**src/rtl/conv2_sched_if.sv**
```systemverilog
// Handshake and control bundle between the conv2 scheduler and its operand
// buffers, filter datapath and downstream result sink.
interface conv2_sched_if #(
  parameter int RW = 4,
  parameter int CW = 4,
  parameter int FW = 4
);
  logic          start;
  logic [1:0]    mode;
  logic          busy;
  logic          done;
  logic          fetch_req;
  logic          fetch_ack;
  logic [RW-1:0] win_row;
  logic [CW-1:0] win_col;
  logic [FW-1:0] filt_idx;
  logic          filt_clr;
  logic          filt_we;
  logic [1:0]    sel;
  logic          and_control;
  logic          res_valid;
  logic          res_ready;

  modport master (
    input  start, mode, fetch_ack, res_ready,
    output busy, done, fetch_req, win_row, win_col, filt_idx,
           filt_clr, filt_we, sel, and_control, res_valid
  );

  modport slave (
    output start, mode, fetch_ack, res_ready,
    input  busy, done, fetch_req, win_row, win_col, filt_idx,
           filt_clr, filt_we, sel, and_control, res_valid
  );
endinterface

```
**src/rtl/conv2_sched.sv**
```systemverilog
// Sequencer for the conv2 filter datapath: walks every (row, col, filter)
// triple, fetching operands, strobing the datapath and emitting results.
module conv2_sched #(
  parameter int OUT_H  = 8,
  parameter int OUT_W  = 8,
  parameter int N_FILT = 16,
  parameter int RW     = 4,
  parameter int CW     = 4,
  parameter int FW     = 4
) (
  input  logic          CLK,
  input  logic          CLR,
  conv2_sched_if.master bus
);

  typedef enum logic [2:0] {
    IDLE,
    CLEAR,
    FETCH,
    COMPUTE,
    EMIT,
    DONE
  } state_t;

  localparam logic [RW-1:0] ROW_MAX  = RW'(OUT_H - 1);
  localparam logic [CW-1:0] COL_MAX  = CW'(OUT_W - 1);
  localparam logic [FW-1:0] FILT_MAX = FW'(N_FILT - 1);

  state_t        state;
  state_t        state_nxt;
  logic [RW-1:0] row;
  logic [CW-1:0] col;
  logic [FW-1:0] filt;
  logic [1:0]    sel_q;

  logic filt_last;
  logic col_last;
  logic row_last;
  logic triple_last;
  logic start_go;
  logic emit_done;

  logic busy_c;
  logic done_c;
  logic fetch_req_c;
  logic filt_clr_c;
  logic filt_we_c;
  logic and_control_c;
  logic res_valid_c;

  assign filt_last   = (filt == FILT_MAX);
  assign col_last    = (col == COL_MAX);
  assign row_last    = (row == ROW_MAX);
  assign triple_last = filt_last && col_last && row_last;
  assign start_go    = (state == IDLE) && bus.start;
  assign emit_done   = (state == EMIT) && bus.res_ready;

  always_ff @(posedge CLK) begin
    if (CLR) begin
      state <= IDLE;
    end else begin
      state <= state_nxt;
    end
  end

  // Moore outputs: every strobe is a pure function of the current state,
  // so a stall simply holds the state and with it every output.
  always_comb begin
    state_nxt     = state;
    busy_c        = 1'b1;
    done_c        = 1'b0;
    fetch_req_c   = 1'b0;
    filt_clr_c    = 1'b0;
    filt_we_c     = 1'b0;
    and_control_c = 1'b0;
    res_valid_c   = 1'b0;
    case (state)
      IDLE: begin
        busy_c = 1'b0;
        if (bus.start) begin
          state_nxt = CLEAR;
        end
      end
      CLEAR: begin
        filt_clr_c = 1'b1;
        state_nxt  = FETCH;
      end
      FETCH: begin
        fetch_req_c = 1'b1;
        if (bus.fetch_ack) begin
          state_nxt = COMPUTE;
        end
      end
      COMPUTE: begin
        filt_we_c     = 1'b1;
        and_control_c = 1'b1;
        state_nxt     = EMIT;
      end
      EMIT: begin
        res_valid_c = 1'b1;
        if (bus.res_ready) begin
          state_nxt = triple_last ? DONE : FETCH;
        end
      end
      DONE: begin
        done_c    = 1'b1;
        state_nxt = IDLE;
      end
      default: begin
        busy_c    = 1'b0;
        state_nxt = IDLE;
      end
    endcase
  end

  // Filter index is innermost; a wrap carries into column, then row.
  // Advancing past the last triple wraps everything back to zero.
  always_ff @(posedge CLK) begin
    if (CLR) begin
      row   <= '0;
      col   <= '0;
      filt  <= '0;
      sel_q <= 2'b00;
    end else if (start_go) begin
      row   <= '0;
      col   <= '0;
      filt  <= '0;
      sel_q <= bus.mode;
    end else if (state == DONE) begin
      row  <= '0;
      col  <= '0;
      filt <= '0;
    end else if (emit_done) begin
      if (filt_last) begin
        filt <= '0;
        if (col_last) begin
          col <= '0;
          if (row_last) begin
            row <= '0;
          end else begin
            row <= row + 1'b1;
          end
        end else begin
          col <= col + 1'b1;
        end
      end else begin
        filt <= filt + 1'b1;
      end
    end
  end

  assign bus.busy        = busy_c;
  assign bus.done        = done_c;
  assign bus.fetch_req   = fetch_req_c;
  assign bus.filt_clr    = filt_clr_c;
  assign bus.filt_we     = filt_we_c;
  assign bus.and_control = and_control_c;
  assign bus.res_valid   = res_valid_c;
  assign bus.sel         = sel_q;
  assign bus.win_row     = row;
  assign bus.win_col     = col;
  assign bus.filt_idx    = filt;

endmodule

```
**src/flat_wrapper.sv**
```systemverilog
// flat-port wrapper written by rule: the top's interface ports become plain ports
module conv2_sched_flat 
#(
  parameter int OUT_H  = 8,
  parameter int OUT_W  = 8,
  parameter int N_FILT = 16,
  parameter int RW     = 4,
  parameter int CW     = 4,
  parameter int FW     = 4
)
  (CLK, CLR, bus_start, bus_mode, bus_fetch_ack, bus_res_ready, bus_busy, bus_done, bus_fetch_req, bus_win_row, bus_win_col, bus_filt_idx, bus_filt_clr, bus_filt_we, bus_sel, bus_and_control, bus_res_valid);
  conv2_sched_if #(.RW(RW), .CW(CW), .FW(FW)) bus_i ();
  input  logic CLK;
  input  logic CLR;
  input wire logic [$bits(bus_i.start)-1:0] bus_start;
  input wire logic [$bits(bus_i.mode)-1:0] bus_mode;
  input wire logic [$bits(bus_i.fetch_ack)-1:0] bus_fetch_ack;
  input wire logic [$bits(bus_i.res_ready)-1:0] bus_res_ready;
  output wire logic [$bits(bus_i.busy)-1:0] bus_busy;
  output wire logic [$bits(bus_i.done)-1:0] bus_done;
  output wire logic [$bits(bus_i.fetch_req)-1:0] bus_fetch_req;
  output wire logic [$bits(bus_i.win_row)-1:0] bus_win_row;
  output wire logic [$bits(bus_i.win_col)-1:0] bus_win_col;
  output wire logic [$bits(bus_i.filt_idx)-1:0] bus_filt_idx;
  output wire logic [$bits(bus_i.filt_clr)-1:0] bus_filt_clr;
  output wire logic [$bits(bus_i.filt_we)-1:0] bus_filt_we;
  output wire logic [$bits(bus_i.sel)-1:0] bus_sel;
  output wire logic [$bits(bus_i.and_control)-1:0] bus_and_control;
  output wire logic [$bits(bus_i.res_valid)-1:0] bus_res_valid;
  assign bus_i.start = bus_start;
  assign bus_i.mode = bus_mode;
  assign bus_i.fetch_ack = bus_fetch_ack;
  assign bus_i.res_ready = bus_res_ready;
  assign bus_busy = bus_i.busy;
  assign bus_done = bus_i.done;
  assign bus_fetch_req = bus_i.fetch_req;
  assign bus_win_row = bus_i.win_row;
  assign bus_win_col = bus_i.win_col;
  assign bus_filt_idx = bus_i.filt_idx;
  assign bus_filt_clr = bus_i.filt_clr;
  assign bus_filt_we = bus_i.filt_we;
  assign bus_sel = bus_i.sel;
  assign bus_and_control = bus_i.and_control;
  assign bus_res_valid = bus_i.res_valid;
  conv2_sched #(.OUT_H(OUT_H), .OUT_W(OUT_W), .N_FILT(N_FILT), .RW(RW), .CW(CW), .FW(FW)) u_core (.CLK(CLK), .CLR(CLR), .bus(bus_i));
endmodule
```
**config.mk**
```make
export PLATFORM = ihp-sg13g2
export DESIGN_NAME = conv2_sched_flat
export DESIGN_NICKNAME = d
export VERILOG_FILES = /design/src/rtl/conv2_sched_if.sv /design/src/rtl/conv2_sched.sv /design/src/flat_wrapper.sv
export SDC_FILE = /design/constraint.sdc
export NUM_CORES = 1
export LEC_CHECK = 0
export BUFFER_PORTS_ARGS = -buffer_cell sg13g2_buf_2
export CORE_UTILIZATION = 24
export CTS_CLUSTER_DIAMETER = 30
export CTS_CLUSTER_SIZE = 5
export DETAILED_ROUTE_END_ITERATION = 10
export PLACE_DENSITY = 0.44
export SYNTH_ARGS = -nofsm -noshare
export SYNTH_HDL_FRONTEND = slang
export SYNTH_SLANG_ARGS = --single-unit
```
**constraint.sdc**
```tcl
create_clock -name CLK -period 2.1 [get_ports CLK]
set_input_delay 0.525 -clock CLK [delete_from_list [all_inputs] [get_ports CLK]]
set_output_delay 0.525 -clock CLK [all_outputs]
set_load 0.005 [all_outputs]
```
==> results.md <==
* Register bit total from synthesis at 17
* Total setup buffers inserted after CTS at 0
* Grt total ovfl at 0
* Global-route wire length before repair at 5.67 mm
* Pre-Repair DR Iteration Count at 4
* Startpoint types: flip-flop
* Core area at 7110 um^2
* Worst Skew at 0.00254 ns
* Core Util, Final at 0.308
* Clk sinks at 17
* Ys Warns at 1
* VDD IR-drop max at 1.39 mV
* Minimum clock period after layout at 1.39 ns
* Die Span Y at 121 um
* Leakage dissipation at 311 nW
* Net Switching at 0.000163 W
* Crit-path cells: nor2_2, nand2_1, inv_1, buf_2
* Critical path's largest stage delay at 0.24 ns
* Fmax at 721 MHz
* TritonCTS clock tree: built
* Fraction of layout cells with a size suffix above 1 at 0.218
* Crit path max fanout at 8
* Distinct cell type count after synthesis at 31
* Die width at 121 um
* Number of placement rows at 22
* Worst-Skew Late Latency at 0.19 ns
* Fin. Hold Viols at 0
* Vias/cell at 5.28
* WP data required at 1.57 ns
* Post-place instance area at 2100 um^2
* Die area at 14600 um^2
* Largest net degree at the start of global routing at 9
* DRC at 0
* Post-route setup TNS at 0 ns
* Crit-path slowest cell: dfrbpq_1
* Number of global-route vias before repair at 918
* Buf/Inv on CP at 2
* Cts bufs inserted at 5
* NumNets Final at 171
* H-tree Lvls at 2
* Ranking of synthesized cells by area: dfrbpq_1 47%, nor2_1 5.3%, a21oi_1 4.6%
* Status: finished clean
* Routed Antenna Nets at 0
* Max-slew headroom at 0.915
* Pins Over Slew Limit at 0
* Switch share at 0.215
* Final Cell Area at 2190 um^2
* CTS resizes at 0
* Port bufs at 27
* Worst hold path type: reg2reg
* GPL Wtd Cong at 0.472
* I/O pins at 28
* Sequential element share of the synthesized area at 0.472
* Reg clk slew, reported paths at 0.04 ns
* Antenna Cells at 0
* Synth top area share at 0.472
* Syn avg cell area at 15.2 um^2
* Internal Power at 0.000596 W
* Detailed Place HPWL at 2.83 mm
* Initial Util at 0.248
* Setup violators final at 0
* Drt total wl at 3.56 mm
* Cell accounting for the most synthesized area: dfrbpq_1
* Synthesis-to-finish area growth at 24.1%
* Cells after synthesis at 116
* Max-fanout violation count at 0
* WS Path Type: reg2out
* Worst path arrival time at 0.86 ns
* Fin crit share at 0.661
* Sequential share of power at 0.620
* Worst slew pin tran at 0.213 ns
* Hold Buf Count CTS at 0
* Initial antenna violation count at 0
* Clock Path Buffers at 2
* Tot GR Track Use at 0.0359
* Pre-CTS WS at 0.671 ns
* Root Driver: buf_4
* Power share of the clock group at 0.227
* Cell Pwr Density at 347 nW/um^2
* Avg WL per Cell at 21.6 um
* Well Taps at 0
* Max_cap viols at 0
* Cell family with most CP delay: simple AND/OR/NAND/NOR gates
* Comb pwr share at 0.153
* Post-synthesis instance area at 1760 um^2
* Iter 0 DRT Violations at 31
* RSZ-0062 raised after global routing: false
* Post-layout power at 0.000760 W
* Fin worst setup slack at 0.712 ns
* Crit. End Element: primary output
* Via count at 872
worst reg2reg max path: cells and delay by family, from the launching register on:
family,cells,stage delay (ns)
AOI/OAI and AO/OA,1,0.10
buffers and inverters,2,0.35
and+or+nand+nor,3,0.38
DFF,1,0.23
final cells by class:
class                           instances  area (um^2)
Clock buffer                            5         72.6
Clock inverter                          3         16.3
Fill cell                             497         4920
Inverter                                7         38.1
Multi-Input combinational cell         86          838
Sequential cell                        17          833
Tie cell                               17          123
Timing Repair Buffer                   30          267
power groups by stage:
stage	Sequential, W	Combinational, W	Clock (W)
after floorplan	0.000472	0.0000813	0
after global placement	0.000477	0.000117	0
after detailed placement	0.000477	0.000117	0
after CTS	0.000471	0.000118	0.000181
after global routing	0.000473	0.000133	0.000193
final	0.000471	0.000116	0.000173
final timing paths:
| kind | from | end | slack, ns | cells past startpoint |
|---|---|---|---|---|
| max | u_core.state[0] | bus_res_valid | 0.71 | 4 |
| min | u_core.bus.win_col[3] | u_core.bus.win_col[3] | 0.30 | 2 |
| max reg2reg | u_core.state[1] | u_core.bus.win_row[3] | 0.91 | 6 |
| min reg2reg | u_core.bus.win_col[3] | u_core.bus.win_col[3] | 0.30 | 2 |
cell usage in the layout (no fill, tap or decap):
cell type and instances:
xor2_1 4, nor3_1 6, and4_1 1, and2_2 1, a221oi_1 1, buf_2 27
a22oi_1 1, o21ai_1 5, nand3_1 7, nor2_2 1, nand2_1 8, nand4_1 7
a21o_1 1, buf_4 5, buf_1 3, nor2b_1 4, nor3_2 1, or4_1 1
nor4_1 1, tiehi 17, a21oi_1 9, nor2b_2 1, inv_1 10, and3_1 1
nand3b_1 1, nand2b_1 2, xnor2_1 3, dfrbpq_1 17, or2_1 1, and2_1 5
nor2_1 13
cell usage after synthesis:
cell type / count
dfrbpq_1: 17
and4_1: 1
a21o_1: 1
and2_1: 5
nor2b_1: 4
tiehi: 1
or2_1: 1
nor4_1: 1
and3_1: 1
nand4_1: 7
xor2_1: 4
a21oi_1: 9
nor3_2: 1
a22oi_1: 1
nand3_1: 7
o21ai_1: 5
inv_1: 7
xnor2_1: 3
nor2b_2: 1
buf_4: 1
nor2_1: 13
a221oi_1: 1
buf_2: 2
buf_1: 2
or4_1: 1
nor3_1: 6
and2_2: 1
nor2_2: 1
nand3b_1: 1
nand2_1: 8
nand2b_1: 2
flip-flops by register name (all words and copies together), names as in the netlist:
signal               cells
u_core.bus.filt_idx      4
u_core.state             3
u_core.bus.sel           2
u_core.bus.win_col       4
u_core.bus.win_row       4
cells by family after synthesis:
group	after synthesis	share of synthesized area
compound gates	17	0.0936
simple gates	62	0.324
xor+xnor	7	0.0576
other cells	1	0.00412
buf+inv	12	0.0484
flops	17	0.472
per-layer routing:
| layer | track usage | vias to the layer above | routed length [um] |
|---|---|---|---|
| Metal5 | 0 | - | 0 |
| Metal4 | 0 | 0 | 7 |
| Metal3 | 0.0599 | 4 | 1750 |
| Metal2 | 0.0867 | 377 | 1800 |
| Metal1 | - | 491 | - |
per-stage QoR:
step                      instances  hold slack [ns]
after floorplan                 132            0.279
after global placement          157            0.285
after CTS                       165            0.300
after detailed placement        157            0.288
after global routing            165            0.332
final                           165            0.295
Note: power is estimated with default switching activity, not from simulation.
